`config.mk`:
```
export PLATFORM = ihp-sg13g2
export DESIGN_NAME = instruction_fetch
export DESIGN_NICKNAME = d
export VERILOG_FILES = /design/src/rtl/instruction_fetch.sv
export SDC_FILE = /design/constraint.sdc
export NUM_CORES = 1
export LEC_CHECK = 0
export BUFFER_PORTS_ARGS = -buffer_cell sg13g2_buf_2
export CAP_MARGIN = 20
export CORE_MARGIN = 20
export CORE_UTILIZATION = 50
export DETAILED_ROUTE_END_ITERATION = 6
export PLACE_DENSITY = 0.75
export SYNTH_ARGS = -nofsm -noshare
export SYNTH_HDL_FRONTEND = slang
export SYNTH_SLANG_ARGS = --single-unit
```
`constraint.sdc`:
```
create_clock -name clock -period 3 [get_ports clock]
set_input_delay 0.45 -clock clock [delete_from_list [all_inputs] [get_ports clock]]
set_output_delay 0.45 -clock clock [all_outputs]
set_load 0.05 [all_outputs]
```
`src/rtl/instruction_fetch.sv`:
```
// Fetch stage: sequences the fetch PC, issues single-word reads to program
// memory, holds each returned instruction for decode and applies PC
// redirects from execute, including redirects that land mid-request.
//
// Handshakes: mem_read/mem_address are held stable until a cycle with
// mem_ready=1 completes the request. instruction/instruction_pc are offered
// while instruction_valid=1 and are consumed in a cycle with
// instruction_accept=1. An accept seen while instruction_valid=0 has no effect.
module instruction_fetch #(
  parameter int                       ADDRESS_WIDTH = 16,
  parameter logic [ADDRESS_WIDTH-1:0] RESET_PC      = '0
) (
  input  logic                     clock,
  input  logic                     reset,
  output logic [ADDRESS_WIDTH-1:0] mem_address,
  output logic                     mem_read,
  input  logic                     mem_ready,
  input  logic [15:0]              mem_data,
  output logic [15:0]              instruction,
  output logic [ADDRESS_WIDTH-1:0] instruction_pc,
  output logic                     instruction_valid,
  input  logic                     instruction_accept,
  input  logic                     redirect,
  input  logic [ADDRESS_WIDTH-1:0] redirect_pc,
  output logic [1:0]               state_debug
);

  typedef enum logic [1:0] {
    IDLE  = 2'd0,
    FETCH = 2'd1,
    FLUSH = 2'd2,
    HOLD  = 2'd3
  } state_t;

  localparam logic [ADDRESS_WIDTH-1:0] PC_ONE = {{(ADDRESS_WIDTH-1){1'b0}}, 1'b1};

  state_t                     state_q, state_d;
  logic [ADDRESS_WIDTH-1:0]   fetch_pc_q, fetch_pc_d;
  logic [ADDRESS_WIDTH-1:0]   pending_pc_q, pending_pc_d;
  logic [15:0]                instruction_q, instruction_d;
  logic [ADDRESS_WIDTH-1:0]   instruction_pc_q, instruction_pc_d;
  logic                       instruction_valid_q, instruction_valid_d;

  // Next-state and datapath update for the fetch sequencer.
  always_comb begin
    state_d             = state_q;
    fetch_pc_d          = fetch_pc_q;
    pending_pc_d        = pending_pc_q;
    instruction_d       = instruction_q;
    instruction_pc_d    = instruction_pc_q;
    instruction_valid_d = instruction_valid_q;
    case (state_q)
      IDLE: begin
        state_d = FETCH;
        if (redirect) fetch_pc_d = redirect_pc;
      end
      FETCH: begin
        if (mem_ready) begin
          if (redirect) begin
            // Returned word belongs to the old path; drop it and refetch.
            fetch_pc_d = redirect_pc;
          end else begin
            instruction_d       = mem_data;
            instruction_pc_d    = fetch_pc_q;
            instruction_valid_d = 1'b1;
            fetch_pc_d          = fetch_pc_q + PC_ONE;
            state_d             = HOLD;
          end
        end else if (redirect) begin
          // Address must stay put until memory answers, so park the target.
          pending_pc_d = redirect_pc;
          state_d      = FLUSH;
        end
      end
      FLUSH: begin
        if (mem_ready) begin
          fetch_pc_d = redirect ? redirect_pc : pending_pc_q;
          state_d    = FETCH;
        end else if (redirect) begin
          pending_pc_d = redirect_pc;
        end
      end
      HOLD: begin
        if (redirect) begin
          // Covers both retire-then-redirect and squash of the held word.
          instruction_valid_d = 1'b0;
          fetch_pc_d          = redirect_pc;
          state_d             = FETCH;
        end else if (instruction_accept) begin
          instruction_valid_d = 1'b0;
          state_d             = FETCH;
        end
      end
      default: state_d = IDLE;
    endcase
  end

  // State registers with synchronous reset.
  always_ff @(posedge clock) begin
    if (reset) begin
      state_q             <= IDLE;
      fetch_pc_q          <= RESET_PC;
      pending_pc_q        <= RESET_PC;
      instruction_q       <= 16'h0000;
      instruction_pc_q    <= '0;
      instruction_valid_q <= 1'b0;
    end else begin
      state_q             <= state_d;
      fetch_pc_q          <= fetch_pc_d;
      pending_pc_q        <= pending_pc_d;
      instruction_q       <= instruction_d;
      instruction_pc_q    <= instruction_pc_d;
      instruction_valid_q <= instruction_valid_d;
    end
  end

  assign mem_read          = (state_q == FETCH) || (state_q == FLUSH);
  assign mem_address       = fetch_pc_q;
  assign instruction       = instruction_q;
  assign instruction_pc    = instruction_pc_q;
  assign instruction_valid = instruction_valid_q;
  assign state_debug       = state_q;

endmodule

```
==> results of run 1 <==
## path summary, 6_finish.rpt
kind,to,slack [ns],from,cells after the start
max,mem_read,1.40,state_debug[0]$_SDFFE_PP0P_,2
min,instruction[9]$_SDFFE_PP0P_,0.28,reset,2
max reg2reg,instruction_pc[3]$_SDFFE_PP0P_,1.43,state_debug[0]$_SDFFE_PP0P_,7
min reg2reg,instruction_valid$_SDFFE_PP0P_,0.29,instruction_valid$_SDFFE_PP0P_,2
## cell families after synthesis
kind of cell	synth area share, %
AND/OR/NAND/NOR	22.30
AO/OA/AOI/OAI	20.67
XOR/XNOR	1.898
other	0.1055
buffers and inverters	6.539
flip-flops	47.69
multiplexers	0.7910
## report_power, final
| part | internal [mW] | switching, mW | total (mW) |
|---|---|---|---|
| sequential | 1.27 | 0.0320 | 1.30 |
| combinational | 0.0913 | 0.194 | 0.285 |
| clock | 0.414 | 0.262 | 0.676 |
## layout by cell type (no fill, tap or decap)
cell type          n
sg13g2_and3_1      4
sg13g2_a221oi_1    9
sg13g2_a21o_1      6
sg13g2_nor2_1     14
sg13g2_xor2_1      3
sg13g2_nor4_1      2
sg13g2_nor2b_1    10
sg13g2_tiehi      67
sg13g2_xnor2_1     6
sg13g2_a21oi_1    78
sg13g2_inv_1      27
sg13g2_o21ai_1    50
sg13g2_nor3_2      2
sg13g2_a22oi_1     5
sg13g2_mux2_1      3
sg13g2_or2_1       6
sg13g2_buf_1      41
sg13g2_and2_1      4
sg13g2_nand2b_1    7
sg13g2_nand2_1   114
sg13g2_buf_8      16
sg13g2_or3_1       2
sg13g2_nand4_1     4
sg13g2_and4_1      3
sg13g2_nand3b_1    2
sg13g2_buf_2      88
sg13g2_dfrbpq_1   67
sg13g2_buf_4       1
sg13g2_nand3_1    13
## layout make-up
cell class | count | area (um2) | area share, %
Clock buffer | 17 | 391.9 | 4.586
Clock inverter | 13 | 70.76 | 0.8280
Inverter | 14 | 76.20 | 0.8917
Multi-Input combinational cell | 347 | 3143 | 36.77
Sequential cell | 67 | 3282 | 38.41
Tie cell | 67 | 486.3 | 5.690
Timing Repair Buffer | 129 | 1096 | 12.82
## layer usage
layer | share of wire, % | GRT usage [%] | wire length (um) | up-vias
Metal3 | 45 | 13.33 | 6665 | 94
Metal5 | 0 | 0 | 0 | -
Metal4 | 3.0 | 0 | 454 | 0
Metal2 | 52 | 21.18 | 7832 | 1667
Metal1 | - | - | - | 1938
## flip-flops by register name, summed over array words and instances (netlist names)
name	flops
instruction	16
instruction_pc	16
pending_pc_q	16
instruction_valid	1
state_debug	2
mem_address	16
## worst reg2reg max path: cells and delay by family, from the launching register on
family	cells	stage delay, ns
flip-flops	1	0.26
buffers and inverters	2	0.36
AO/OA/AOI/OAI	1	0.07
AND/OR/NAND/NOR	4	0.76
## metrics by stage
stage	worst slack, ns	hold WS (ns)
after global routing	1.233	0.2530
after global placement	1.360	0.2765
final	1.397	0.2781
after detailed placement	1.267	0.2859
after floorplan	1.382	0.2768
after CTS	1.388	0.2606
==> Flow_metrics.wiki, run 1 <==
{| class="wikitable"
! Metric !! Value
|-
| Via count of the first global-routing pass || 3798
|-
| First-pass GRT wire length || 23410 um
|-
| Final max-slew violation count || 0
|-
| Predominant post-synthesis flop cell || sg13g2_dfrbpq_1
|-
| Fraction of final layout cells sized beyond drive strength 1 || 16.36%
|-
| Sequence of cells on the critical path || xor2_1 > buf_2
|-
| Syn. warnings || 1
|-
| Standard-cell row count || 30
|-
| TritonCTS buffer count || 17
|-
| Final hold violations || 0
|-
| Area contributors post-synth || sg13g2_dfrbpq_1 (48%), sg13g2_nand2_1 (12%), sg13g2_a21oi_1 (10%)
|-
| Setup_tns || 0 ns
|-
| Initial DRC count || 207
|-
| Category of the worst setup path launch point || flop
|-
| Clock Sinks || 67
|-
| Clock-pin slew on the worst setup and hold paths || 0.03 ns
|-
| Data arrival, critical path || 1.15 ns
|-
| Starting Density || 51.82%
|-
| Highest ir drop seen on vdd || 0.007002 V
|-
| Clock Tree Root || sg13g2_buf_4
|-
| Fin crit share || 53.44%
|-
| Overall power consumption || 2.259 mW
|-
| Initial antenna violation count || 0
|-
| Maximum cell stage delay along the critical path || 0.32 ns
|-
| Cell area after placement || 0.008083 mm2
|-
| Non-filler cells, final || 654
|-
| Detailed-route DRC error count || 0
|-
| Pin count of the biggest net entering global routing || 17
|-
| First-pass iteration count of the detailed router || 4
|-
| Count of buffers added by post-CTS timing repair for setup || 0
|-
| Horizontal extent of the die || 157.3 um
|-
| Global Route Usage Sum || 8.403%
|-
| Die area || 0.02475 mm2
|-
| Antenna diode count || 0
|-
| Distinct cell type count of the synthesized netlist || 29
|-
| Count of buffers from port buffering || 88
|-
| Worst Setup Path Type || flop to output pin
|-
| Vert. Die Dim || 157.3 um
|-
| Post-Synthesis Cells || 470
|-
| Class of the worst hold path || input port to flop
|-
| Routed vias || 3699
|-
| Violated checks || max-fanout violations
|-
| Share of the core filled with cells in the final layout || 64.34%
|-
| Layout filler cell count || 728
|-
| Max-cap check violation count || 0
|-
| Sequential element share of the synthesized area || 47.69%
|-
| Post-Syn Area || 0.006882 mm2
|-
| Maximum fanout along the worst path || 8
|-
| Clock skew || 0.004662 ns
|-
| Clock period minus final worst setup slack || 1.603 ns
|-
| Final instance area || 0.008546 mm2
|-
| Transition at the pin with the smallest max-transition slack || 0.3730 ns
|-
| Drt total wl || 14950 um
|-
| Most instantiated library cell after synthesis || sg13g2_nand2_1
|-
| Maximum clock rate || 623.8 MHz
|-
| Number of hold buffers added after cts || 0
|-
| RSZ-0062 raised after global routing || no
|-
| Yosys top cell by area || sg13g2_dfrbpq_1
|-
| Run status || finished, violations left
|-
| CP top delay family || XOR/XNOR gates
|-
| Pins over their fanout limit || 1
|-
| Largest buffer count on any clock path || 2
|-
| Post-synthesis average cell area || 14.64 um2
|-
| Clock latency at the later pin of the worst-skew pair || 0.33 ns
|-
| Antenna Nets Post-Route || 0
|-
| Routed wire per std cell || 22.86 um
|-
| Crit path buf inv count || 1
|-
| Data required time at the worst endpoint || 2.55 ns
|-
| Cell types with the highest counts after synthesis || sg13g2_nand2_1 (114), sg13g2_a21oi_1 (78), sg13g2_dfrbpq_1 (67)
|-
| # IOs || 89
|-
| Area growth from synthesis to layout || 24.18%
|-
| Via/cell ratio || 5.656
|-
| Tapcells || 0
|-
| Max stage delay cell, worst path || sg13g2_xor2_1
|-
| DP Wirelength || 11910 um
|-
| Placed cell count || 624
|-
| Number of cells upsized or downsized after cts || 0
|-
| CTS H-tree depth || 4
|-
| Overall overflow remaining after global route || 0
|-
| Number of nets in the layout || 680
|-
| PD cells || 264.3 mW/mm2
|-
| Relative slew slack || 85.12%
|-
| Leakage Power || 330.6 nW
|-
| Core area || 0.01328 mm2
|-
| Kind of end point of the critical path || output pin
|-
| Synth Register Bits || 67
|-
| Final setup viols || 0
|-
| Clock tree from TritonCTS || done
|-
| Routability congestion estimate || 0.5050
|-
| Synth top area share || 47.69%
|}
(Power assumes the default switching activity.)
==> inputs of run 2 (changes only) <==
Settings changed: PLACE_DENSITY 0.75 to 0.78.
Clock period 3 ns to 1.4 ns, I/O delays scaled along.
==> Flow_metrics.wiki, run 2 (same netlist as run 1, synthesis figures left out) <==
{| class="wikitable"
! Metric !! Value
|-
| Sequential fraction of design power || 56.7% (was 57.4%)
|-
| Top routing layer in use || Metal4 (unchanged)
|-
| Area growth from synthesis to layout || 27.16% (was 24.18%)
|-
| Routed wire length on Metal4 || 454 um (unchanged)
|-
| Crit path buf inv count || 2 (was 1)
|-
| Fraction of final layout cells sized beyond drive strength 1 || 18.22% (was 16.36%)
|-
| Vert. Die Dim || 157.3 um (unchanged)
|-
| DP Wirelength || 12110 um (was 11910 um)
|-
| Count of buffers from port buffering || 88 (unchanged)
|-
| Kind of end point of the critical path || output pin (unchanged)
|-
| Pins over their fanout limit || 1 (unchanged)
|-
| First-pass iteration count of the detailed router || 4 (unchanged)
|-
| Routed vias || 3739 (was 3699)
|-
| Clock Tree Root || sg13g2_buf_4 (unchanged)
|-
| Starting Density || 51.82% (unchanged)
|-
| Routed wire per std cell || 22.08 um (was 22.86 um)
|-
| Violated checks || max-fanout violations (unchanged)
|-
| Logic depth of the worst path, buffers included || 3 (was 2)
|-
| Global Route Usage Sum || 8.350% (was 8.403%)
|-
| Horizontal extent of the die || 157.3 um (unchanged)
|-
| Int Pwr || 3.824 mW (was 1.771 mW)
|-
| Clock period minus final worst setup slack || 1.277 ns
|-
| Drt total wl || 14910 um (was 14950 um)
|-
| Clock-pin slew on the worst setup and hold paths || 0.03 ns (about the same)
|-
| Fin crit share || 91.24%
|-
| Pin count of the biggest net entering global routing || 17 (unchanged)
|-
| First-pass GRT wire length || 23450 um (was 23410 um)
|-
| PD cells || 557.0 mW/mm2 (was 264.3 mW/mm2)
|-
| Max-cap check violation count || 0 (unchanged)
|-
| Antenna diode count || 0 (unchanged)
|-
| Slack of the worst reg-to-reg path || 0.13 ns (was 1.43 ns)
|-
| Die area || 0.02475 mm2 (unchanged)
|-
| Initial antenna violation count || 0 (unchanged)
|-
| Data required time at the worst endpoint || 1.19 ns (was 2.55 ns)
|-
| Clock share of power || 30.1% (was 29.9%)
|-
| Maximum clock rate || 782.9 MHz
|-
| Final hold violations || 0 (unchanged)
|-
| Count of buffers added by post-CTS timing repair for setup || 0 (unchanged)
|-
| Cell depth of the worst min-delay path || 3 (was 2)
|-
| Clock latency at the later pin of the worst-skew pair || 0.33 ns (about the same)
|-
| Detailed-route DRC error count || 0 (unchanged)
|-
| Via/cell ratio || 5.539 (was 5.656)
|-
| Standard-cell row count || 30 (unchanged)
|-
| Final max-slew violation count || 0 (unchanged)
|-
| Class of the worst hold path || input port to flop (unchanged)
|-
| TritonCTS buffer count || 17 (unchanged)
|-
| Worst Setup Path Type || flop to output pin (unchanged)
|-
| Relative slew slack || 89.57% (was 85.12%)
|-
| Sequence of cells on the critical path || xor2_1 > buf_1 > buf_2 (was xor2_1 > buf_2)
|-
| Clock skew || 0.004110 ns (was 0.004662 ns)
|-
| Antenna Nets Post-Route || 0 (unchanged)
|-
| Metal3 wire length || 6597 um (was 6665 um)
|-
| Largest buffer count on any clock path || 2 (unchanged)
|-
| Via count of the first global-routing pass || 3859 (was 3798)
|-
| CTS H-tree depth || 4 (unchanged)
|-
| Run status || finished, violations left (unchanged)
|-
| Number of cells upsized or downsized after cts || 0 (unchanged)
|-
| Maximum cell stage delay along the critical path || 0.23 ns (was 0.32 ns)
|-
| Overall overflow remaining after global route || 0 (unchanged)
|-
| Data arrival, critical path || 1.07 ns (was 1.15 ns)
|-
| Setup_tns || 0 ns (unchanged)
|-
| Initial DRC count || 227 (was 207)
|-
| Highest ir drop seen on vdd || 0.008931 V (was 0.007002 V)
|-
| CP top delay family || buffers and inverters (was XOR/XNOR gates)
|-
| Core area || 0.01328 mm2 (unchanged)
|-
| Routed Metal2 length || 7853 um (was 7832 um)
|-
| Routability congestion estimate || 0.4964 (was 0.5050)
|-
| Switching part of the total || 21.53% (was 21.58%)
|-
| Commonest non-fill, non-tap cell in the layout || sg13g2_nand2_1 (unchanged)
|-
| Comb pwr share || 13.2% (was 12.6%)
|-
| Share of the core filled with cells in the final layout || 65.89% (was 64.34%)
|-
| Overall power consumption || 4.874 mW (was 2.259 mW)
|-
| Number of nets in the layout || 699 (was 680)
|-
| RSZ-0062 raised after global routing || no (unchanged)
|-
| Number of hold buffers added after cts || 0 (unchanged)
|-
| Clock Sinks || 67 (unchanged)
|-
| Depth of the worst register-to-register path || 5 (was 7)
|-
| Switching power || 1.050 mW (was 487.4 uW)
|-
| Max stage delay cell, worst path || sg13g2_xor2_1 (unchanged)
|-
| Tapcells || 0 (unchanged)
|-
| # IOs || 89 (unchanged)
|-
| Most frequent cells in the layout || sg13g2_nand2_1 (104), sg13g2_buf_2 (91), sg13g2_a21oi_1 (78), sg13g2_tiehi (67), sg13g2_dfrbpq_1 (65) (was sg13g2_nand2_1 (114), sg13g2_buf_2 (88), sg13g2_a21oi_1 (78), sg13g2_dfrbpq_1 (67), sg13g2_tiehi (67))
|-
| Leakage Power || 325.5 nW (was 330.6 nW)
|-
| Final setup viols || 0 (unchanged)
|-
| Category of the worst setup path launch point || flop (unchanged)
|-
| Maximum fanout along the worst path || 7 (was 8)
|-
| Clock tree from TritonCTS || done (unchanged)
|-
| Transition at the pin with the smallest max-transition slack || 0.2615 ns (was 0.3730 ns)
|-
| Min Hold Slack || 0.04836 ns (was 0.2781 ns)
|}
==> run 2: cell count changes in the layout (fill, tap and decap cells not counted), moves of 2 or more <==
cell / before / now
sg13g2_buf_1: 41 / 58
sg13g2_nand2_1: 114 / 104
sg13g2_nand2_2: 0 / 10
sg13g2_buf_2: 88 / 91
sg13g2_dfrbpq_1: 67 / 65
sg13g2_dfrbpq_2: 0 / 2
==> run 2: layer usage <==
metal	vias to the layer above	global-route usage, %
Metal3	77	12.97
Metal2	1682	21.41
Metal1	1980	-
Metal5	-	0
Metal4	0	0
==> run 2: power by group through the flow <==
stage	clock [mW]	sequential [mW]	combinational, mW
2_1_floorplan	0	2.91	0.339
3_3_place_gp	0	2.79	0.625
3_5_place_dp	0	2.79	0.638
4_1_cts	1.49	2.76	0.641
5_1_grt	1.58	2.77	0.706
6_report	1.47	2.77	0.644
==> run 2: final cells by class <==
type / count / area (um2)
tie cells: 67 / 486.3
multi-input cells: 347 / 3179
clock buffers: 19 / 406.4
clock inverters: 13 / 70.76
inverters: 14 / 76.20
fillers: 698 / 4531
repair buffers: 148 / 1246
flip-flops and latches: 67 / 3286
==> run 2: stage by stage <==
stage,cells,setup slack (ns),cell area [um2]
after CTS,673,0.08701,8735
after floorplan,536,-0.1007,7450
after global placement,641,0.1707,8257
final,675,0.1227,8751
after detailed placement,641,0.1002,8257
after global routing,675,0.02171,8751
==> run 2: final timing paths <==
kind                                                     start                              to
worst max register to register     mem_address[3]$_SDFFE_PP0P_     mem_address[9]$_SDFFE_PP0P_
worst min register to register  instruction_valid$_SDFFE_PP0P_  instruction_valid$_SDFFE_PP0P_
worst max-delay path               state_debug[1]$_SDFFE_PP0P_                        mem_read
worst min-delay path                               mem_data[8]     instruction[8]$_SDFFE_PP0P_
==> run 2: worst reg2reg max path: stages, from the launching register on <==
cell	delay (ns)
sg13g2_dfrbpq_1	0.19
sg13g2_nand4_1	0.25
sg13g2_nor2_1	0.23
sg13g2_mux2_1	0.22
sg13g2_a221oi_1	0.16
sg13g2_a21oi_1	0.09
